This run uses the ASAP7 PDK with modified .lib files. The gates' delay, capacitance and power values were changed, so the results differ from those of the original ASAP7. The other PDK files (.lef, .gds, wire RC) are unchanged.

File: config.mk
export PLATFORM = asap7
export DESIGN_NAME = seq_detector_param
export DESIGN_NICKNAME = d
export VERILOG_FILES = /design/src/rtl/seq_det_pkg.sv /design/src/rtl/sat_counter.sv /design/src/rtl/seq_detector_param.sv
export SDC_FILE = /design/constraint.sdc
export NUM_CORES = 1
export LEC_CHECK = 0
export BUFFER_PORTS_ARGS = -buffer_cell BUFx4_ASAP7_75t_R
export CORE_UTILIZATION = 25
export CORNER = TC
export DETAILED_ROUTE_END_ITERATION = 10
export GPL_TIMING_DRIVEN = 0
export PLACE_DENSITY = 0.52
export SLEW_MARGIN = 15
export SYNTH_ARGS = -nofsm -noshare
export SYNTH_HDL_FRONTEND = slang
export SYNTH_SLANG_ARGS = --single-unit
export TC_NLDM_LIB_FILES = /design/modified/asap7sc7p5t_AO_RVT_TT_nldm_211120.lib /design/modified/asap7sc7p5t_INVBUF_RVT_TT_nldm_220122.lib /design/modified/asap7sc7p5t_OA_RVT_TT_nldm_211120.lib /design/modified/asap7sc7p5t_SIMPLE_RVT_TT_nldm_211120.lib /design/modified/asap7sc7p5t_SEQ_RVT_TT_nldm_220123.lib
export TNS_END_PERCENT = 50
File: constraint.sdc
# times in ps, capacitances in fF
create_clock -name clk -period 300 [get_ports clk]
set_input_delay 60 -clock clk [delete_from_list [all_inputs] [get_ports clk]]
set_output_delay 60 -clock clk [all_outputs]
set_load 2 [all_outputs]
File: src/rtl/seq_det_pkg.sv
// Shared helpers for the parametrised serial pattern detector:
// length-width sizing, pattern-length clamping and window masking.
package seq_det_pkg;

  localparam int unsigned MASK_W = 32;

  function automatic int unsigned len_w(input int unsigned max_len);
    return $clog2(max_len + 1);
  endfunction

  // A zero length behaves as one bit; lengths beyond the history depth saturate.
  function automatic int unsigned clamp_len(input int unsigned len, input int unsigned max_len);
    if (len == 0) begin
      return 1;
    end else if (len > max_len) begin
      return max_len;
    end
    return len;
  endfunction

  function automatic logic [MASK_W-1:0] window_mask(input int unsigned len);
    logic [MASK_W-1:0] m;
    m = '0;
    for (int unsigned i = 0; i < MASK_W; i++) begin
      if (i < len) m[i] = 1'b1;
    end
    return m;
  endfunction

endpackage

File: src/rtl/sat_counter.sv
// Saturating up-counter with synchronous clear and registered all-ones flag.
module sat_counter #(
  parameter int unsigned CNT_W = 8
) (
  input  logic             clk,
  input  logic             rst_n,
  input  logic             inc,
  input  logic             clr,
  output logic [CNT_W-1:0] count,
  output logic             sat
);

  logic [CNT_W-1:0] count_q, count_d;
  logic             sat_q, sat_d;

  always_comb begin
    count_d = count_q;
    if (clr) begin
      count_d = '0;
    end else if (inc && !sat_q) begin
      count_d = count_q + CNT_W'(1);
    end
    sat_d = (count_d == {CNT_W{1'b1}});
  end

  always_ff @(posedge clk) begin
    if (!rst_n) begin
      count_q <= '0;
      sat_q   <= 1'b0;
    end else begin
      count_q <= count_d;
      sat_q   <= sat_d;
    end
  end

  assign count = count_q;
  assign sat   = sat_q;

endmodule

File: src/rtl/seq_detector_param.sv
// Serial bit-pattern detector with a runtime-loadable pattern, optional
// overlapping matches, a one-cycle registered match pulse and a match counter.
module seq_detector_param
  import seq_det_pkg::*;
#(
  parameter int unsigned         MAX_LEN     = 8,
  parameter int unsigned         CNT_W       = 8,
  parameter logic [MAX_LEN-1:0]  DEF_PATTERN = MAX_LEN'(8'b0000_1001),
  parameter int unsigned         DEF_LEN     = 4,
  parameter bit                  DEF_OVERLAP = 1'b1,
  localparam int unsigned        LEN_W       = len_w(MAX_LEN)
) (
  input  logic               clk,
  input  logic               rst_n,
  input  logic               en,
  input  logic               X,
  input  logic               cfg_load,
  input  logic [MAX_LEN-1:0] cfg_pattern,
  input  logic [LEN_W-1:0]   cfg_len,
  input  logic               cfg_overlap,
  output logic               Y,
  output logic [CNT_W-1:0]   match_cnt,
  output logic               cnt_sat
);

  localparam int unsigned      FW       = LEN_W + 1;
  localparam logic [LEN_W-1:0] RST_LEN  = LEN_W'(clamp_len(DEF_LEN, MAX_LEN));
  localparam logic [LEN_W-1:0] MAX_FILL = LEN_W'(MAX_LEN);

  logic [MAX_LEN-1:0] hist_q, hist_d, pattern_q, pattern_d;
  logic [MAX_LEN-1:0] hist_shift, win_mask;
  logic [LEN_W-1:0]   fill_q, fill_d, len_q, len_d;
  logic               overlap_q, overlap_d, y_q, y_d;
  logic               accept, full_enough, match_c;

  // Match is judged on the history as it will look after this bit shifts in.
  always_comb begin
    accept      = en & ~cfg_load;
    hist_shift  = {hist_q[MAX_LEN-2:0], X};
    win_mask    = MAX_LEN'(window_mask(32'(len_q)));
    full_enough = (FW'(fill_q) + FW'(1)) >= FW'(len_q);
    match_c     = accept & (((hist_shift ^ pattern_q) & win_mask) == '0) & full_enough;

    hist_d    = hist_q;
    fill_d    = fill_q;
    pattern_d = pattern_q;
    len_d     = len_q;
    overlap_d = overlap_q;
    y_d       = 1'b0;

    if (cfg_load) begin
      pattern_d = cfg_pattern;
      len_d     = LEN_W'(clamp_len(32'(cfg_len), MAX_LEN));
      overlap_d = cfg_overlap;
      hist_d    = '0;
      fill_d    = '0;
    end else if (accept) begin
      hist_d = hist_shift;
      fill_d = (fill_q == MAX_FILL) ? fill_q : fill_q + LEN_W'(1);
      // Non-overlapping mode: forget progress so the next match needs fresh bits.
      if (match_c && !overlap_q) fill_d = '0;
      y_d = match_c;
    end
  end

  always_ff @(posedge clk) begin
    if (!rst_n) begin
      hist_q    <= '0;
      fill_q    <= '0;
      pattern_q <= DEF_PATTERN;
      len_q     <= RST_LEN;
      overlap_q <= DEF_OVERLAP;
      y_q       <= 1'b0;
    end else begin
      hist_q    <= hist_d;
      fill_q    <= fill_d;
      pattern_q <= pattern_d;
      len_q     <= len_d;
      overlap_q <= overlap_d;
      y_q       <= y_d;
    end
  end

  sat_counter #(
    .CNT_W(CNT_W)
  ) u_match_cnt (
    .clk   (clk),
    .rst_n (rst_n),
    .inc   (match_c),
    .clr   (cfg_load),
    .count (match_cnt),
    .sat   (cnt_sat)
  );

  assign Y = y_q;

endmodule

File: asap7_excerpts/config.mk
# Excerpt of asap7/config.mk
# The design's config.mk overrides what is set with ?=.
export DONT_USE_CELLS          = *x1p*_ASAP7* *xp*_ASAP7*
export DONT_USE_CELLS          += SDF* ICG*
export PLACE_DENSITY ?= 0.60
export MIN_ROUTING_LAYER       ?= M2
export MIN_CLK_ROUTING_LAYER   ?= M4
export MAX_ROUTING_LAYER       ?= M7
File: asap7_excerpts/tech.lef
# Excerpt of asap7/lef/asap7_tech_1x_201209.lef
LAYER M1
  TYPE ROUTING ;
  DIRECTION VERTICAL ;
  PITCH 0.036 ;
  WIDTH 0.018 ;
END M1
LAYER M2
  TYPE ROUTING ;
  DIRECTION HORIZONTAL ;
  WIDTH 0.018 ;
  PITCH 0.045 0.036 ;
END M2
LAYER M3
  TYPE ROUTING ;
  DIRECTION VERTICAL ;
  PITCH 0.036 ;
  WIDTH 0.018 ;
END M3
LAYER M4
  TYPE ROUTING ;
  DIRECTION HORIZONTAL ;
  PITCH 0.048 ;
  WIDTH 0.024 ;
END M4
LAYER M5
  TYPE ROUTING ;
  DIRECTION VERTICAL ;
  PITCH 0.048 ;
  WIDTH 0.024 ;
END M5
LAYER M6
  TYPE ROUTING ;
  DIRECTION HORIZONTAL ;
  PITCH 0.064 ;
  WIDTH 0.032 ;
END M6
LAYER M7
  TYPE ROUTING ;
  DIRECTION VERTICAL ;
  PITCH 0.064 ;
  WIDTH 0.032 ;
  TYPE ROUTING ;
  DIRECTION VERTICAL ;
END M7
# Excerpt of asap7/lef/asap7sc7p5t_28_R_1x_220121a.lef
SITE asap7sc7p5t
  CLASS CORE ;
  SIZE 0.054 BY 0.270 ;
END asap7sc7p5t
File: asap7_excerpts/setRC.tcl
# Excerpt of asap7/setRC.tcl
# Resistance in kohm and capacitance in fF, per um of wire. Final timing uses extracted values instead.
set_layer_rc -layer M2 -resistance 4.62311E-02 -capacitance 1.84542E-01
set_layer_rc -layer M3 -resistance 3.63251E-02 -capacitance 1.53955E-01
set_layer_rc -layer M4 -resistance 2.03083E-02 -capacitance 1.89434E-01
set_layer_rc -layer M5 -resistance 1.93005E-02 -capacitance 1.71593E-01
set_layer_rc -layer M6 -resistance 1.18619E-02 -capacitance 1.76146E-01
set_layer_rc -layer M7 -resistance 1.25311E-02 -capacitance 1.47030E-01
set_wire_rc -signal -resistance 3.23151E-02 -capacitance 1.73323E-01
set_wire_rc -clock -resistance 5.13971E-02 -capacitance 1.44549E-01
File: asap7_excerpts/modified/cells.lib
/* modified .lib: these are not the original PDK's values */
/* Excerpt of the modified library that the flow read. It holds, for a selection of cell families,
   the type with the most total area after synthesis of run 1. Some cells of the worst setup path
   after layout of run 1 are included. Delay tables are given for some arcs of that path, cut to the
   rows and columns near its slews and loads. Where several tables fit an arc's edges, the slowest
   sets its delay; tables that set no delay on this path are left out. Further tables are examples,
   with their first few index points only. All files have the units and conditions of the first.
   Everything else is left out. */
/* /design/modified/asap7sc7p5t_AO_RVT_TT_nldm_211120.lib (modified) */
library (asap7sc7p5t_AO_RVT_TT_nldm_211120) {
  delay_model : table_lookup;
  capacitive_load_unit (1,ff);
  leakage_power_unit : "1pW";
  time_unit : "1ps";
  voltage_unit : "1V";
  input_threshold_pct_fall : 50;
  input_threshold_pct_rise : 50;
  nom_voltage : 0.7;
  output_threshold_pct_fall : 50;
  output_threshold_pct_rise : 50;
  slew_lower_threshold_pct_fall : 10;
  slew_lower_threshold_pct_rise : 10;
  slew_upper_threshold_pct_fall : 90;
  slew_upper_threshold_pct_rise : 90;
  lu_table_template (delay_template_7x7_x1) {
    variable_1 : input_net_transition;
    variable_2 : total_output_net_capacitance;
  }
  cell (AO21x1_ASAP7_75t_R) {
    area : 0.08748;
    leakage_power () {
      value : 101.92;
    }
    pin (Y) {
      direction : output;
      function : "(A1 * A2) + (B)";
      max_capacitance : 46.08;
    }
    pin (A1) {
      direction : input;
      capacitance : 0.522663;
      rise_capacitance : 0.522663;
      fall_capacitance : 0.51463;
    }
    pin (A2) {
      direction : input;
      capacitance : 0.535819;
      rise_capacitance : 0.535819;
      fall_capacitance : 0.535433;
    }
    pin (B) {
      direction : input;
      capacitance : 0.536493;
      rise_capacitance : 0.530639;
      fall_capacitance : 0.536493;
    }
  }
  cell (AOI211x1_ASAP7_75t_R) {
    area : 0.17496;
    pin (Y) {
      direction : output;
      function : "(!A1 * !B * !C) + (!A2 * !B * !C)";
      max_capacitance : 46.08;
      timing () {
        related_pin : "B";
        timing_sense : negative_unate;
        timing_type : combinational;
        when : "(!A1 * A2 * !C)";
        cell_rise (delay_template_7x7_x1) {
          index_1 ("5, 10, 20");
          index_2 ("2.88, 5.76, 11.52");
          values ( \
            "17.6514, 29.1565, 52.1203", \
            "18.5585, 30.0851, 53.0513", \
            "20.3077, 31.8213, 54.8734" \
          );
        }
      }
    }
    pin (A1) {
      direction : input;
      capacitance : 0.772071;
      rise_capacitance : 0.764559;
      fall_capacitance : 0.772071;
    }
    pin (A2) {
      direction : input;
      capacitance : 0.850755;
      rise_capacitance : 0.835918;
      fall_capacitance : 0.850755;
    }
    pin (B) {
      direction : input;
      capacitance : 0.827832;
      rise_capacitance : 0.814945;
      fall_capacitance : 0.827832;
    }
    pin (C) {
      direction : input;
      capacitance : 0.906339;
      rise_capacitance : 0.906339;
      fall_capacitance : 0.905699;
    }
  }
}
/* /design/modified/asap7sc7p5t_INVBUF_RVT_TT_nldm_220122.lib (modified) */
library (asap7sc7p5t_INVBUF_RVT_TT_nldm_211120) {
  lu_table_template (delay_template_7x7_x1) {
    variable_1 : input_net_transition;
    variable_2 : total_output_net_capacitance;
  }
  power_lut_template (power_template_7x7_x1) {
    variable_1 : input_transition_time;
    variable_2 : total_output_net_capacitance;
  }
  cell (BUFx2_ASAP7_75t_R) {
    area : 0.0729;
    leakage_power () {
      value : 91.4054;
    }
    pin (Y) {
      direction : output;
      function : "A";
      max_capacitance : 92.16;
      timing () {
        related_pin : "A";
        timing_sense : positive_unate;
        timing_type : combinational;
        cell_rise (delay_template_7x7_x1) {
          index_1 ("5, 10");
          index_2 ("1.44, 2.88, 5.76");
          values ( \
            "11.1404, 13.3216, 17.252", \
            "12.3098, 14.4451, 18.4476" \
          );
        }
      }
      internal_power () {
        related_pin : "A";
        rise_power (power_template_7x7_x1) {
          index_1 ("5, 10");
          index_2 ("1.44, 2.88");
          values ( \
            "0.132083, 0.138399", \
            "0.129312, 0.135104" \
          );
        }
      }
    }
    pin (A) {
      direction : input;
      capacitance : 0.406052;
      rise_capacitance : 0.406052;
      fall_capacitance : 0.406015;
    }
  }
  cell (INVx1_ASAP7_75t_R) {
    area : 0.04374;
    leakage_power () {
      value : 32.7416;
    }
    pin (Y) {
      direction : output;
      function : "!A";
      max_capacitance : 46.08;
      timing () {
        related_pin : "A";
        timing_sense : negative_unate;
        timing_type : combinational;
        cell_rise (delay_template_7x7_x1) {
          index_1 ("5, 10");
          index_2 ("0.72, 1.44");
          values ( \
            "6.07829, 8.6603", \
            "7.65544, 10.222" \
          );
        }
      }
    }
    pin (A) {
      direction : input;
      capacitance : 0.502142;
      rise_capacitance : 0.502142;
      fall_capacitance : 0.501914;
    }
  }
}
/* /design/modified/asap7sc7p5t_OA_RVT_TT_nldm_211120.lib (modified) */
library (asap7sc7p5t_OA_RVT_TT_nldm_211120) {
  lu_table_template (delay_template_7x7_x1) {
    variable_1 : input_net_transition;
    variable_2 : total_output_net_capacitance;
  }
  cell (OA211x2_ASAP7_75t_R) {
    area : 0.11664;
    leakage_power () {
      value : 98.2365;
    }
    pin (Y) {
      direction : output;
      function : "(A1 * B * C) + (A2 * B * C)";
      max_capacitance : 92.16;
    }
    pin (A1) {
      direction : input;
      capacitance : 0.463687;
      rise_capacitance : 0.458967;
      fall_capacitance : 0.463687;
    }
    pin (A2) {
      direction : input;
      capacitance : 0.491063;
      rise_capacitance : 0.490818;
      fall_capacitance : 0.491063;
    }
    pin (B) {
      direction : input;
      capacitance : 0.374121;
      rise_capacitance : 0.374121;
      fall_capacitance : 0.368172;
    }
    pin (C) {
      direction : input;
      capacitance : 0.384231;
      rise_capacitance : 0.384231;
      fall_capacitance : 0.376063;
    }
  }
  cell (OA22x2_ASAP7_75t_R) {
    area : 0.1458;
    pin (Y) {
      direction : output;
      function : "(A1 * B1) + (A1 * B2) + (A2 * B1) + (A2 * B2)";
      max_capacitance : 92.16;
      timing () {
        related_pin : "A1";
        timing_sense : positive_unate;
        timing_type : combinational;
        when : "(!A2 * B1 * !B2)";
        cell_rise (delay_template_7x7_x1) {
          index_1 ("5, 10, 20");
          index_2 ("1.44, 2.88");
          values ( \
            "19.647, 22.947", \
            "20.9812, 24.2706", \
            "23.9908, 27.2716" \
          );
        }
      }
    }
    pin (A1) {
      direction : input;
      capacitance : 0.519873;
      rise_capacitance : 0.513548;
      fall_capacitance : 0.519873;
    }
    pin (A2) {
      direction : input;
      capacitance : 0.55657;
      rise_capacitance : 0.55657;
      fall_capacitance : 0.556013;
    }
    pin (B1) {
      direction : input;
      capacitance : 0.475144;
      rise_capacitance : 0.475068;
      fall_capacitance : 0.475144;
    }
    pin (B2) {
      direction : input;
      capacitance : 0.526926;
      rise_capacitance : 0.526926;
      fall_capacitance : 0.520468;
    }
  }
  cell (OAI21x1_ASAP7_75t_R) {
    area : 0.11664;
    pin (Y) {
      direction : output;
      function : "(!A1 * !A2) + (!B)";
      max_capacitance : 46.08;
      timing () {
        related_pin : "B";
        timing_sense : negative_unate;
        timing_type : combinational;
        when : "(!A1 * A2)";
        cell_fall (delay_template_7x7_x1) {
          index_1 ("10, 20");
          index_2 ("0.72, 1.44, 2.88");
          values ( \
            "8.73571, 10.5754, 14.3306", \
            "11.052, 13.3556, 17.242" \
          );
        }
      }
    }
    pin (A1) {
      direction : input;
      capacitance : 1.05678;
      rise_capacitance : 1.05678;
      fall_capacitance : 1.0422;
    }
    pin (A2) {
      direction : input;
      capacitance : 0.904872;
      rise_capacitance : 0.904872;
      fall_capacitance : 0.904801;
    }
    pin (B) {
      direction : input;
      capacitance : 1.18816;
      rise_capacitance : 1.18612;
      fall_capacitance : 1.18816;
    }
  }
}
/* /design/modified/asap7sc7p5t_SIMPLE_RVT_TT_nldm_211120.lib (modified) */
library (asap7sc7p5t_SIMPLE_RVT_TT_nldm_211120) {
  lu_table_template (delay_template_7x7_x1) {
    variable_1 : input_net_transition;
    variable_2 : total_output_net_capacitance;
  }
  power_lut_template (power_template_7x7_x1) {
    variable_1 : input_transition_time;
    variable_2 : total_output_net_capacitance;
  }
  cell (AND3x1_ASAP7_75t_R) {
    area : 0.08748;
    leakage_power () {
      value : 57.4332;
    }
    pin (Y) {
      direction : output;
      function : "(A * B * C)";
      max_capacitance : 46.08;
    }
    pin (A) {
      direction : input;
      capacitance : 0.412828;
      rise_capacitance : 0.412371;
      fall_capacitance : 0.412828;
    }
    pin (B) {
      direction : input;
      capacitance : 0.387111;
      rise_capacitance : 0.387111;
      fall_capacitance : 0.378771;
    }
    pin (C) {
      direction : input;
      capacitance : 0.386603;
      rise_capacitance : 0.386603;
      fall_capacitance : 0.377494;
    }
  }
  cell (AND4x1_ASAP7_75t_R) {
    area : 0.10206;
    pin (Y) {
      direction : output;
      function : "(A * B * C * D)";
      max_capacitance : 46.08;
      timing () {
        related_pin : "C";
        timing_sense : positive_unate;
        timing_type : combinational;
        cell_rise (delay_template_7x7_x1) {
          index_1 ("40, 80");
          index_2 ("0.72, 1.44");
          values ( \
            "30.724, 34.3654", \
            "35.1631, 38.9038" \
          );
        }
      }
    }
    pin (A) {
      direction : input;
      capacitance : 0.416234;
      rise_capacitance : 0.415424;
      fall_capacitance : 0.416234;
    }
    pin (B) {
      direction : input;
      capacitance : 0.386765;
      rise_capacitance : 0.386765;
      fall_capacitance : 0.378818;
    }
    pin (C) {
      direction : input;
      capacitance : 0.384513;
      rise_capacitance : 0.384513;
      fall_capacitance : 0.375263;
    }
    pin (D) {
      direction : input;
      capacitance : 0.397445;
      rise_capacitance : 0.397445;
      fall_capacitance : 0.388361;
    }
  }
  cell (MAJx2_ASAP7_75t_R) {
    area : 0.13122;
    leakage_power () {
      value : 173.044;
    }
    pin (Y) {
      direction : output;
      function : "(A * B) + (A * C) + (B * C)";
      max_capacitance : 92.16;
      timing () {
        related_pin : "A";
        timing_sense : positive_unate;
        timing_type : combinational;
        cell_rise (delay_template_7x7_x1) {
          index_1 ("5, 10, 20");
          index_2 ("1.44, 2.88");
          values ( \
            "13.0839, 15.4056", \
            "13.9745, 16.2916", \
            "15.9275, 18.2356" \
          );
        }
      }
    }
    pin (A) {
      direction : input;
      capacitance : 0.400404;
      rise_capacitance : 0.40016;
      fall_capacitance : 0.400404;
    }
    pin (B) {
      direction : input;
      capacitance : 0.755566;
      rise_capacitance : 0.749576;
      fall_capacitance : 0.755566;
    }
    pin (C) {
      direction : input;
      capacitance : 0.642537;
      rise_capacitance : 0.642537;
      fall_capacitance : 0.641979;
    }
  }
  cell (NAND2x1_ASAP7_75t_R) {
    area : 0.08748;
    leakage_power () {
      value : 91.2355;
    }
    pin (Y) {
      direction : output;
      function : "(!A) + (!B)";
      max_capacitance : 46.08;
      timing () {
        related_pin : "A";
        timing_sense : negative_unate;
        timing_type : combinational;
        cell_rise (delay_template_7x7_x1) {
          index_1 ("5, 10, 20");
          index_2 ("0.72, 1.44, 2.88");
          values ( \
            "5.60363, 7.2043, 10.3263", \
            "6.52995, 8.18316, 11.2947", \
            "8.50538, 10.1274, 13.2776" \
          );
        }
      }
      internal_power () {
        related_pin : "B";
        rise_power (power_template_7x7_x1) {
          index_1 ("5, 10, 20");
          index_2 ("0.72, 1.44, 2.88");
          values ( \
            "0.149299, 0.155238, 0.160048", \
            "0.143426, 0.148079, 0.153461", \
            "0.137615, 0.141156, 0.146519" \
          );
        }
      }
    }
    pin (A) {
      direction : input;
      capacitance : 0.683226;
      rise_capacitance : 0.683226;
      fall_capacitance : 0.65824;
    }
    pin (B) {
      direction : input;
      capacitance : 0.683328;
      rise_capacitance : 0.682302;
      fall_capacitance : 0.683328;
    }
  }
  cell (NOR2x1_ASAP7_75t_R) {
    area : 0.08748;
    leakage_power () {
      value : 69.7534;
    }
    pin (Y) {
      direction : output;
      function : "(!A * !B)";
      max_capacitance : 46.08;
      timing () {
        related_pin : "A";
        timing_sense : negative_unate;
        timing_type : combinational;
        cell_rise (delay_template_7x7_x1) {
          index_1 ("5, 10, 20");
          index_2 ("0.72, 1.44, 2.88");
          values ( \
            "7.31197, 9.52236, 13.8769", \
            "8.49657, 10.7244, 15.1015", \
            "10.3774, 12.8564, 17.257" \
          );
        }
      }
    }
    pin (A) {
      direction : input;
      capacitance : 0.89121;
      rise_capacitance : 0.857731;
      fall_capacitance : 0.89121;
    }
    pin (B) {
      direction : input;
      capacitance : 0.90529;
      rise_capacitance : 0.90529;
      fall_capacitance : 0.903092;
    }
  }
  cell (OR2x2_ASAP7_75t_R) {
    area : 0.08748;
    leakage_power () {
      value : 108.134;
    }
    pin (Y) {
      direction : output;
      function : "(A) + (B)";
      max_capacitance : 92.16;
      timing () {
        related_pin : "A";
        timing_sense : positive_unate;
        timing_type : combinational;
        cell_rise (delay_template_7x7_x1) {
          index_1 ("5, 10");
          index_2 ("1.44, 2.88, 5.76");
          values ( \
            "12.7093, 15.0267, 19.1723", \
            "13.9211, 16.2495, 20.397" \
          );
        }
      }
    }
    pin (A) {
      direction : input;
      capacitance : 0.50165;
      rise_capacitance : 0.490503;
      fall_capacitance : 0.50165;
    }
    pin (B) {
      direction : input;
      capacitance : 0.515556;
      rise_capacitance : 0.515556;
      fall_capacitance : 0.514363;
    }
  }
  cell (XNOR2x2_ASAP7_75t_R) {
    area : 0.16038;
    leakage_power () {
      value : 139.557;
    }
    pin (Y) {
      direction : output;
      function : "(A * B) + (!A * !B)";
      max_capacitance : 92.16;
      timing () {
        related_pin : "A";
        timing_sense : positive_unate;
        timing_type : combinational;
        when : "B";
        cell_rise (delay_template_7x7_x1) {
          index_1 ("5, 10, 20");
          index_2 ("1.44, 2.88, 5.76");
          values ( \
            "20.5566, 24.0258, 29.9835", \
            "21.6404, 25.1092, 31.0681", \
            "23.7508, 27.2081, 33.1448" \
          );
        }
      }
    }
    pin (A) {
      direction : input;
      capacitance : 0.680859;
      rise_capacitance : 0.677875;
      fall_capacitance : 0.680859;
    }
    pin (B) {
      direction : input;
      capacitance : 0.658244;
      rise_capacitance : 0.658244;
      fall_capacitance : 0.585039;
    }
  }
}
/* /design/modified/asap7sc7p5t_SEQ_RVT_TT_nldm_220123.lib (modified) */
library (asap7sc7p5t_SEQ_RVT_TT_nldm_220123) {
  lu_table_template (delay_template_7x7) {
    variable_1 : input_net_transition;
    variable_2 : total_output_net_capacitance;
  }
  power_lut_template (passive_power_template_7x1) {
    variable_1 : input_transition_time;
  }
  cell (DFFHQNx1_ASAP7_75t_R) {
    area : 0.2916;
    leakage_power () {
      value : 183.79;
    }
    pin (QN) {
      direction : output;
      function : "IQN";
      max_capacitance : 46.08;
      timing () {
        related_pin : "CLK";
        timing_sense : non_unate;
        timing_type : rising_edge;
        cell_rise (delay_template_7x7) {
          index_1 ("10, 20");
          index_2 ("2.88, 5.76");
          values ( \
            "46.6851, 56.7975", \
            "49.1618, 59.2751" \
          );
        }
      }
    }
    pin (CLK) {
      direction : input;
      capacitance : 0.370294;
      rise_capacitance : 0.370084;
      fall_capacitance : 0.370294;
      internal_power () {
        when : "(!D * !QN)";
        fall_power (passive_power_template_7x1) {
          index_1 ("5, 10, 20");
          values ( \
            "0.464808, 0.462028, 0.45725" \
          );
        }
      }
    }
    pin (D) {
      direction : input;
      capacitance : 0.435881;
      rise_capacitance : 0.435881;
      fall_capacitance : 0.433451;
    }
    ff (IQN,IQNN) {
      clocked_on : "CLK";
      next_state : "!D";
    }
  }
}
# results with the modified .lib
The excerpt's cells in the synthesized netlist of run 1
Instances and area: DFFHQNx1 (count 34, total area 9.914 µm²); BUFx2 (count 31, total area 2.260 µm²); NAND2x1 (count 22, total area 1.925 µm²); OA211x2 (count 16, total area 1.866 µm²); AO21x1 (count 15, total area 1.312 µm²); XNOR2x2 (count 8, total area 1.283 µm²); AND3x1 (count 14, total area 1.225 µm²); INVx1 (count 24, total area 1.050 µm²); OAI21x1 (count 8, total area 0.933 µm²); NOR2x1 (count 5, total area 0.437 µm²); AOI211x1 (count 2, total area 0.350 µm²); OA22x2 (count 2, total area 0.292 µm²); OR2x2 (count 3, total area 0.262 µm²); AND4x1 (count 2, total area 0.204 µm²); MAJx2 (count 1, total area 0.131 µm²); other types (16) (count 36, total area 4.797 µm²); all cells (count 223, total area 28.241 µm²).

Slew, load and delay along the final worst setup path of run 1
With extracted wires. A load is pins plus wire; the timer also models wire resistance, so a delay can differ from the table's value at that load.

Path kind: reg2reg. Launch clock arrival: 30.1 ps.

Arcs: DFFHQNx1 (timing arc CLK -> QN, transitions rise -> rise, wire delay to the input 0.0 ps, input slew 18.8 ps, fanout 7, output load 4.57 fF, cell delay 54.5 ps); OA211x2 (timing arc A1 -> Y, transitions rise -> rise, wire delay to the input 0.7 ps, input slew 40.6 ps, fanout 2, output load 1.42 fF, cell delay 32.3 ps); OA22x2 (timing arc A1 -> Y, transitions rise -> rise, wire delay to the input 0.1 ps, input slew 12.9 ps, fanout 1, output load 0.77 fF, cell delay 20.3 ps); AND5x2 (timing arc D -> Y, transitions rise -> rise, wire delay to the input 0.1 ps, input slew 8.2 ps, fanout 1, output load 1.22 fF, cell delay 34.6 ps); OAI21x1 (timing arc B -> Y, transitions rise -> fall, wire delay to the input 0.0 ps, input slew 13.6 ps, fanout 2, output load 1.77 fF, cell delay 12.4 ps); AOI211x1 (timing arc B -> Y, transitions fall -> rise, wire delay to the input 0.2 ps, input slew 15.9 ps, fanout 10, output load 7.37 fF, cell delay 37.0 ps); AND4x1 (timing arc C -> Y, transitions rise -> rise, wire delay to the input 1.5 ps, input slew 73.4 ps, fanout 1, output load 0.61 fF, cell delay 33.9 ps); OA21x2 (timing arc A2 -> Y, transitions rise -> rise, wire delay to the input 0.0 ps, input slew 12.6 ps, fanout 1, output load 0.47 fF, cell delay 18.1 ps).

Arrival: 275.8 ps. Data required time: 321.7 ps. Setup slack: 46.0 ps.

# results with the modified .lib
==> results of run 1 <==
-- worst paths after layout --
check                         endpoint  cells past startpoint         start
setup / recovery  u_match_cnt.count[5]                      7      len_q[0]
hold reg to reg           pattern_q[3]                      3  pattern_q[3]
hold / removal            pattern_q[3]                      3  pattern_q[3]
setup reg to reg  u_match_cnt.count[5]                      7      len_q[0]
-- per-layer routing --
layer,vias up,GRT usage,share of wire
M7,-,0,0
M6,0,0,0
M5,0,0.01351,0.032
M4,19,0.01579,0.059
M3,68,0.08060,0.45
M2,1050,0.09825,0.45
M1,812,-,-
-- worst max-delay path: stages, from the launching register on --
cell and delay [ps]:
DFFHQNx1 55, OA211x2 32, OA22x2 20, AND5x2 35
OAI21x1 12, AOI211x1 37, AND4x1 34, OA21x2 18
-- layout make-up --
class                      count  area, um^2  share of cell area
buffer                        33       2.552             0.07550
clock buffer                   6      0.4374             0.01294
clock inverter                 1     0.08748            0.002588
inverter                      24       1.050             0.03106
multi-input combinational    132       14.73              0.4357
sequential                    34       9.914              0.2934
tap                           78       2.274             0.06730
timing repair buffer          27       2.756             0.08154
-- sequential cells by signal (all words and copies together) (netlist names) --
register and count:
len_q 4, overlap_q 1, hist_q 7, fill_q 4, u_match_cnt.count 8, Y 1
u_match_cnt.sat 1, pattern_q 8
-- per-stage QoR --
stage / util / hold slack, ps / std cells / total power [mW] / setup WS, ps
after global routing: 0.3032 / 42.38 / 335 / 0.2234 / 38.38
final: 0.3032 / 42.35 / 335 / 0.2143 / 45.97
after CTS: 0.3032 / 43.19 / 335 / 0.2174 / 46.82
after floorplan: - / 40.48 / 223 / 0.1527 / 53.97
after global placement: 0.2985 / 42.58 / 328 / 0.1624 / 18.13
after detailed placement: 0.2985 / 43.28 / 328 / 0.1626 / 17.36
-- synthesized netlist by cell type (all sizes together), types with 4 or more instances --
cell and instances:
AOI21 4, AND5 4, OA21 6, DFFHQN 34, XNOR2 8, OA211 16, INV 24, BUF 33
NAND2 22, NOR2 5, OAI21 8, AO21 15, AND3 14, AND2 5
-- power by group --
part | total [mW] | switching [mW] | internal, mW
Clock | 0.0558 | 0.0380 | 0.0177
Combinational | 0.0430 | 0.0192 | 0.0238
Sequential | 0.116 | 0.00286 | 0.113
Total | 0.214 | 0.0601 | 0.154
-- cell families after synthesis --
kind of cell | share of synthesized area
compound gates | 0.2571
simple gates | 0.2081
buf+inv | 0.1275
flops | 0.3511
xor+xnor | 0.05163
fa+ha+maj | 0.004646
==> results.md, run 1 <==
* Final setup fails at 0
* Num ports at 28
* Die W at 12.63 um
* Synthesis-to-finish area growth at 19.67%
* Routed WL per cell at 1.576 um
* CP arrival at 276 ps
* Power per cell area at 6342 nW/um^2
* Slew margin rel. at 0.7708
* RSZ-0062 raised after global routing: no
* Critical path type: reg2reg
* Synthesized Nets at between 200 and 250
* Share of the synthesized area in the top cell type at 0.3511
* Vias at 1,949
* Fill cells at 547
* Antenna diodes at 0
* Top post-synthesis cells by area: DFFHQNx1, BUFx2, NAND2x1, OA211x2, AO21x1
* Number of hold buffers added after CTS at 0
* Vias in the first global route at 1,894
* Maximum fanout along the worst path at 10
* M3 wire len at between 200 and 250 um
* Via/cell ratio at 5.818
* Postcts setup bufs at 0
* Initial Utilization at 0.2534
* Syn Inst Count at about 220
* Most common flop cell mapped by yosys: DFFHQNx1
* Skew final at 2.687 ps
* DRT iter0 DRCs at 44
* Clk slew on worst S/H paths at 19 ps
* Worst Hold Class: reg2reg
* Achievable Freq at 3.937 GHz
* Rows at 39
* M4 WL at 31 um
* Root buffer cell: BUFx2
* Worst path required time at 322 ps
* Pin count of the biggest net entering global routing at 11
* Port Buf Inserts at 27
* Crit. End Element: flip-flop
* Final #Nets at about 280
* Mapped Area at about 28 um^2
* Maximum vdd drop at 1.897 mV
* Least-Margin Pin Slew at 73.36 ps
* Crit start category: flip-flop
* All-Layer GR Usage at 0.04255
* Area of the core at 111.5 um^2
* Hold Violations, Final at 0
* Commonest cells after routing, fill and taps aside: BUFx2, DFFHQNx1, BUFx4
* Cts bufs inserted at 5
* Final count of pins violating max slew at 0
* Worst-Skew Late Latency at about 30 ps
* Cell taking the most area after synthesis: DFFHQNx1
* Post-route cell area at 33.80 um^2
* R2r setup slk at 46 ps
* Static leakage at 21.50 nW
* Hpwl dp at 404.3 um
* TritonCTS clock tree: built
* Fin crit share at 0.8468
* GPL Wtd Cong at between 0.5 and 0.6
* Sequential fraction of the synthesis area at 0.3511
* Clock period minus worst slack at 254.0 ps
* First-pass GRT wire length at 879 um
* Asr flop ratio synth at 0
* #FFs+latches synth at 34
* Max-cap violations at 0
* Status: finished clean
* CTS Buffer Depth at 2
* Setup tns final at 0 ps
* Netlist cell types at 31
* Warnings from Yosys at 1
* Detailed Route WL at 528 um
* DP Area at 33.27 um^2
* Htree depth at 2
* Commonest non-fill, non-tap cell in the layout: BUFx2
* Post-CTS sizing at 0
* Clock Sinks at 34
* Die ar. at 159.5 um^2
* M2 WL at around 240 um
* Layout cell share with drive strength beyond 1 at 0.4436
* Detail Route Antenna Nets at 0
* Total grt overflow at 0
* Die Ht at 12.63 um
* TritonRoute pass-1 iters at 3
* Avg Cell Area, Syn at 0.1266 um^2
* DRC at 0
Note: power is estimated with default switching activity, not from simulation.
==> run 2: changes to the inputs <==
- clock period: 300 -> 246 ps (I/O delays scaled with it)
# results with the modified .lib
==> run 2 against run 1 <==
  * Cell area up 0.69%
  * Global-route usage barely moved
  * Non-clock buffer count up 2
  * Critical path depth increased by 1
  * Sequential share of layout area shrank 0.20 points
  * Final cell count is 0.60% higher
  * Worst hold slack lost 9.2 ps
  * Clock power increased by 21%
  * Via count up 1.5%
  * Die area unchanged
  * Setup slack got worse by 34 ps
  * Largest cell class unchanged
  * Largest power group unchanged
==> results.md, run 2 (synthesis gave the netlist of run 1 again) <==
* Non-Filler Instances at 337 (was 335)
* TritonRoute pass-1 iters at 3 (unchanged)
* Final count of pins violating max slew at 0 (unchanged)
* Status: finished clean (unchanged)
* Maximum fanout along the worst path at 10 (unchanged)
* CP arrival at 256 ps (was 276 ps)
* Via/cell ratio at 5.869 (was 5.818)
* Hold Violations, Final at 0 (unchanged)
* Clock period minus worst slack at 234.4 ps (was 254.0 ps)
* Power Total at 0.2610 mW (was 0.2143 mW)
* Vias in the first global route at 1,908 (was 1,894)
* Setup tns final at 0 ps (unchanged)
* Switch Pwr at 0.07288 mW (was 0.06007 mW)
* RSZ-0062 raised after global routing: no (unchanged)
* Worst hold endpoint: pattern_q[3] (unchanged)
* FF+latch area at 9.914 um^2 (unchanged)
* Final #Nets at 277 (was 275)
* CP delay by family, top: compound AO/OA/AOI/OAI gates (unchanged)
* Worst Hold Class: in2reg (was reg2reg)
* Setup WS pre-CTS at -25.84 ps (was 17.36 ps)
* Skew final at 2.743 ps (was 2.687 ps)
* Crit start category: flip-flop (unchanged)
* Commonest non-fill, non-tap cell in the layout: BUFx2 (unchanged)
* Least-Margin Pin Slew at 54.93 ps (was 73.36 ps)
* Internal power at 0.1881 mW (was 0.1542 mW)
* GPL Wtd Cong at 0.5126 (unchanged)
* Clock group share of total power at 0.259 (was 0.260)
* Initial Utilization at 0.2534 (unchanged)
* Reg2Reg Depth at 8 (was 7)
* Post-route cell area at 34.03 um^2 (was 33.80 um^2)
* Worst reg2reg path startpoint: len_q[0] (unchanged)
* DP Area at 33.27 um^2 (unchanged)
* Critical Path, Cell by Cell: OA211x2 -> OA22x2 -> AND5x2 -> OAI21x1 -> AOI211x1 -> BUFx6f -> AND4x1 -> OA21x2 (was OA211x2 -> OA22x2 -> AND5x2 -> OAI21x1 -> AOI211x1 -> AND4x1 -> OA21x2)
* Detail Route Antenna Nets at 0 (unchanged)
* Combinational power share at 0.201 (about the same)
* Worst setup margin at 11.63 ps (was 45.97 ps)
* CP max stage delay at 54 ps (was 55 ps)
* Crit. End Element: flip-flop (unchanged)
* Pin count of the biggest net entering global routing at 11 (unchanged)
* Max-cap violations at 0 (unchanged)
* Clock Sinks at 34 (unchanged)
* Root buffer cell: BUFx2 (unchanged)
* Area of the core at 111.5 um^2 (unchanged)
* Antenna diodes at 0 (unchanged)
* Die ar. at 159.5 um^2 (unchanged)
* Total grt overflow at 0 (unchanged)
* Critical-path top delay cell: DFFHQNx1 (unchanged)
* Hold Slack at 33.17 ps (was 42.35 ps)
* Final setup fails at 0 (unchanged)
* Vias at 1,978 (was 1,949)
* Maximum vdd drop at 2.307 mV (was 1.897 mV)
* First-pass GRT wire length at 883 um (was 879 um)
* Port Buf Inserts at 27 (unchanged)
* Layout cell share with drive strength beyond 1 at 0.4479 (was 0.4436)
* Static leakage at 21.91 nW (was 21.50 nW)
* R2r setup slk at 12 ps (was 46 ps)
* CTS Buffer Depth at 2 (unchanged)
* Worst path required time at 268 ps (was 322 ps)
* Worst path bufs/invs at 1 (was 0)
* Htree depth at 2 (unchanged)
* Routed WL per cell at 1.582 um (was 1.576 um)
* Area of the multi-input gates at 14.73 um^2 (unchanged)
* Fill cells at 548 (was 547)
* DRC at 0 (unchanged)
* Slew margin rel. at 0.8283 (was 0.7708)
* Post-layout util at 0.3053 (was 0.3032)
* Die Ht at 12.63 um (unchanged)
* Critical path type: reg2reg (unchanged)
* Commonest cells after routing, fill and taps aside: BUFx2, DFFHQNx1, BUFx4 (unchanged)
* Achievable Freq at 4.267 GHz (was 3.937 GHz)
* All-Layer GR Usage at 0.04272 (was 0.04255)
* Cts bufs inserted at 5 (unchanged)
* Worst hold start: cfg_pattern[3] (was pattern_q[3])
* Cell count after placement at 328 (unchanged)
* Reg2Reg Capture Point: u_match_cnt.count[5] (unchanged)
* Hold path depth at 3 (unchanged)
* Clk slew on worst S/H paths at 19 ps (about the same)
* TritonCTS clock tree: built (unchanged)
* Fin crit share at 0.9527 (was 0.8468)
* Rows at 39 (unchanged)
* Post-CTS sizing at 0 (unchanged)
* Hpwl dp at 404.3 um (unchanged)
* Sw frac at 0.2793 (was 0.2803)
* Number of hold buffers added after CTS at 0 (unchanged)
* Power per cell area at 7669 nW/um^2 (was 6342 nW/um^2)
* Die W at 12.63 um (unchanged)
* Detailed Route WL at 533 um (was 528 um)
* Synthesis-to-finish area growth at 20.50% (was 19.67%)
* DRT iter0 DRCs at 56 (was 44)
* Share of power burned in registers at 0.540 (was 0.539)
* Worst-Skew Late Latency at 30 ps (about the same)
* Num ports at 28 (unchanged)
==> run 2: cell types whose count changed in the layout (fill, tap and decap cells not counted) <==
cell,change
BUFx3,+1
BUFx6f,+1
==> run 2: timing repair <==
| action | CTS | global route |
|---|---|---|
| endpoints found under the hold margin | 0 | 0 |
| endpoints found under the setup margin | 7 | 0 |
| setup buffers | 2 | 0 |
==> run 2: layout make-up <==
type,count,share of cell area
inverter,24,0.03085
sequential,34,0.2913
clock buffer,6,0.01285
timing repair buffer,29,0.08783
tap,78,0.06684
multi-input combinational,132,0.4327
clock inverter,1,0.002571
buffer,33,0.07498
==> run 2: worst register-to-register path: stages, from the launching register on <==
cell and delay (ps):
DFFHQNx1 54, OA211x2 32, OA22x2 20, AND5x2 35
OAI21x1 13, AOI211x1 12, BUFx6f 14, AND4x1 28
OA21x2 18
==> run 2: how the worst max path moves through the flow <==
stage	start	to	slack, ps	cells past startpoint
global placement	cfg_load	u_match_cnt.count[5]	-25	8
floorplan	cfg_load	u_match_cnt.count[5]	11	7
detailed placement	cfg_load	u_match_cnt.count[5]	-26	8
global route	len_q[0]	u_match_cnt.count[3]	6	9
finish	len_q[0]	u_match_cnt.count[5]	12	8
CTS	len_q[0]	u_match_cnt.count[4]	14	8
==> run 2: power by group through the flow <==
stage          clock [mW]  combinational (mW)  sequential, mW
2_1_floorplan           0              0.0414           0.145
3_3_place_gp            0              0.0525           0.146
3_5_place_dp            0              0.0527           0.146
4_1_cts            0.0713              0.0529           0.141
5_1_grt            0.0759              0.0557           0.141
6_report           0.0677              0.0524           0.141
==> run 2: per-layer routing <==
| layer | track usage | up-vias | wire length, um |
|---|---|---|---|
| M5 | 0.01351 | 0 | 18 |
| M1 | - | 816 | - |
| M7 | 0 | - | 0 |
| M4 | 0.01579 | 20 | 35 |
| M3 | 0.08136 | 83 | 246 |
| M6 | 0 | 0 | 0 |
| M2 | 0.09825 | 1059 | 232 |
==> run 3: changes to the inputs <==
- CORE_UTILIZATION: 25 -> 56
- PLACE_DENSITY: 0.52 -> 0.88
- SLEW_MARGIN: 15 -> 5
# results with the modified .lib
==> run 3 against run 2 <==
  * Non-clock buffer count down 1
  * First-iteration DRC count grew 27%
  * Routed wire length down 14%
  * Maximum frequency shrank 0.75%
  * Combinational power about the same
  * Global-route usage grew 3.2 points
  * Setup slack got worse by 1.8 ps
  * Count of clock-buffer cells in the layout fell by 1
  * Clock power grew 12%
  * Die area shrank 48%
  * Critical endpoint unchanged
==> results.md, run 3 (synthesis gave the netlist of run 1 again) <==
* Worst hold endpoint: pattern_q[3] (unchanged)
* M4 WL at 33 um (was 35 um)
* Maximum fanout along the worst path at 10 (unchanged)
* Pin count of the biggest net entering global routing at 13 (was 11)
* Worst path required time at 268 ps (about the same)
* Die ar. at 82.83 um^2 (was 159.5 um^2)
* Status: finished clean (unchanged)
* DRC at 0 (unchanged)
* Htree depth at 2 (unchanged)
* Layout cell share with drive strength beyond 1 at 0.4479 (unchanged)
* Vias in the first global route at 1,799 (was 1,908)
* TritonRoute pass-1 iters at 4 (was 3)
* All-Layer GR Usage at 0.07447 (was 0.04272)
* Die W at 9.101 um (was 12.63 um)
* Maximum vdd drop at 2.283 mV (was 2.307 mV)
* Post-CTS sizing at 0 (unchanged)
* Top sig layer: M5 (unchanged)
* Detail Route Antenna Nets at 0 (unchanged)
* Static leakage at 21.84 nW (was 21.91 nW)
* Setup WS pre-CTS at -20.90 ps (was -25.84 ps)
* Achievable Freq at 4.235 GHz (was 4.267 GHz)
* Max-cap violations at 0 (unchanged)
* Power per cell area at 8061 nW/um^2 (was 7669 nW/um^2)
* Final count of pins violating max slew at 0 (unchanged)
* Power Total at 0.2682 mW (was 0.2610 mW)
* Reg2Reg Capture Point: u_match_cnt.count[5] (unchanged)
* Area of the core at 49.66 um^2 (was 111.5 um^2)
* Reg2Reg Depth at 8 (unchanged)
* Vias at 1,914 (was 1,978)
* Die Ht at 9.101 um (was 12.63 um)
* Initial Utilization at 0.5687 (was 0.2534)
* Final setup fails at 0 (unchanged)
* Critical path type: reg2reg (unchanged)
* Routed WL per cell at 1.469 um (was 1.582 um)
* Hold Violations, Final at 0 (unchanged)
* Crit start category: flip-flop (unchanged)
* Total grt overflow at 0 (unchanged)
* DRT iter0 DRCs at 71 (was 56)
* Hpwl dp at 360.7 um (was 404.3 um)
* Fin crit share at 0.9599 (was 0.9527)
* Least-Margin Pin Slew at 53.35 ps (was 54.93 ps)
* CP arrival at 259 ps (was 256 ps)
* Num ports at 28 (unchanged)
* First-pass GRT wire length at 765 um (was 883 um)
* Via/cell ratio at 6.154 (was 5.869)
* TritonCTS clock tree: built (unchanged)
* R2r setup slk at 10 ps (was 12 ps)
* Port Buf Inserts at 27 (unchanged)
* Clock period minus worst slack at 236.1 ps (was 234.4 ps)
* Cts bufs inserted at 5 (unchanged)
* GPL Wtd Cong at 0.5494 (was 0.5126)
* Hold path depth at 3 (unchanged)
* Synthesis-to-finish area growth at 17.81% (was 20.50%)
* DP Area at 32.51 um^2 (was 33.27 um^2)
* Hold Slack at 31.46 ps (was 33.17 ps)
* Root buffer cell: BUFx2 (unchanged)
* Commonest cells after routing, fill and taps aside: BUFx2, DFFHQNx1, BUFx4 (unchanged)
* Rows at 26 (was 39)
* Worst-Skew Late Latency at 31 ps (was 30 ps)
* Final #Nets at 276 (was 277)
* CTS Buffer Depth at 2 (unchanged)
* Commonest non-fill, non-tap cell in the layout: BUFx2 (unchanged)
* Worst Hold Class: in2reg (unchanged)
* Worst hold start: cfg_pattern[3] (unchanged)
* M2 WL at 171 um (was 232 um)
* Crit. End Element: flip-flop (unchanged)
* Worst setup margin at 9.855 ps (was 11.63 ps)
* Post-route cell area at 33.27 um^2 (was 34.03 um^2)
* Slew margin rel. at 0.8333 (was 0.8283)
* Clock Sinks at 34 (unchanged)
* Skew final at 2.930 ps (was 2.743 ps)
* Antenna diodes at 0 (unchanged)
* RSZ-0062 raised after global routing: no (unchanged)
* Detailed Route WL at 457 um (was 533 um)
* M3 wire len at 235 um (was 246 um)
* Clk slew on worst S/H paths at 21 ps (was 19 ps)
* Worst reg2reg path startpoint: len_q[0] (unchanged)
[run 3: per-layer routing]
layer  global-route usage  up-vias
M2                 0.1460     1007
M1                      -      814
M5                0.02470        0
M4                0.03032       24
M7                      0        -
M3                 0.1595       69
M6                      0        0
[run 3: critical path, cell delays in order (launching register included)]
cell      delay, ps
DFFHQNx1         54
OA211x2          31
OA22x2           20
AND5x2           35
OAI21x1          13
AOI211x1         13
BUFx6f           14
AND4x1           27
OA21x2           18
[run 3: repair_timing]
action                                  4_1_cts  5_1_grt
endpoints found under the setup margin        2        0
endpoints found under the hold margin         0        0
hold buffers                                  0        0
setup buffers                                 1        0
[run 3: cell type report]
type	count	area (um^2)
multi-input combinational	132	14.73
timing repair buffer	28	2.901
fill	258	16.39
clock inverter	3	0.2479
clock buffer	5	0.3645
buffer	33	2.552
sequential	34	9.914
inverter	24	1.050
tap	52	1.516
[run 3: how the worst max path moves through the flow]
stage	slack, ps	from	to
detailed placement	-21	cfg_load	u_match_cnt.count[5]
floorplan	11	cfg_load	u_match_cnt.count[5]
global route	4	len_q[0]	u_match_cnt.count[5]
global placement	-19	cfg_load	u_match_cnt.count[5]
CTS	13	len_q[0]	u_match_cnt.count[5]
finish	10	len_q[0]	u_match_cnt.count[5]
[run 3: stage by stage]
stage	utilization	TNS, ps	std cells
floorplan	-	0	223
global placement	0.6547	-96.77	302
detailed placement	0.6547	-102.8	302
CTS	0.6700	0	311
global route	0.6700	0	311
finish	0.6700	0	311
[run 3: power breakdown]
group          leakage [nW]  internal, mW  switching (mW)
Clock                 0.409        0.0235          0.0520
Sequential             6.04         0.137         0.00352
Combinational          15.4        0.0291          0.0231
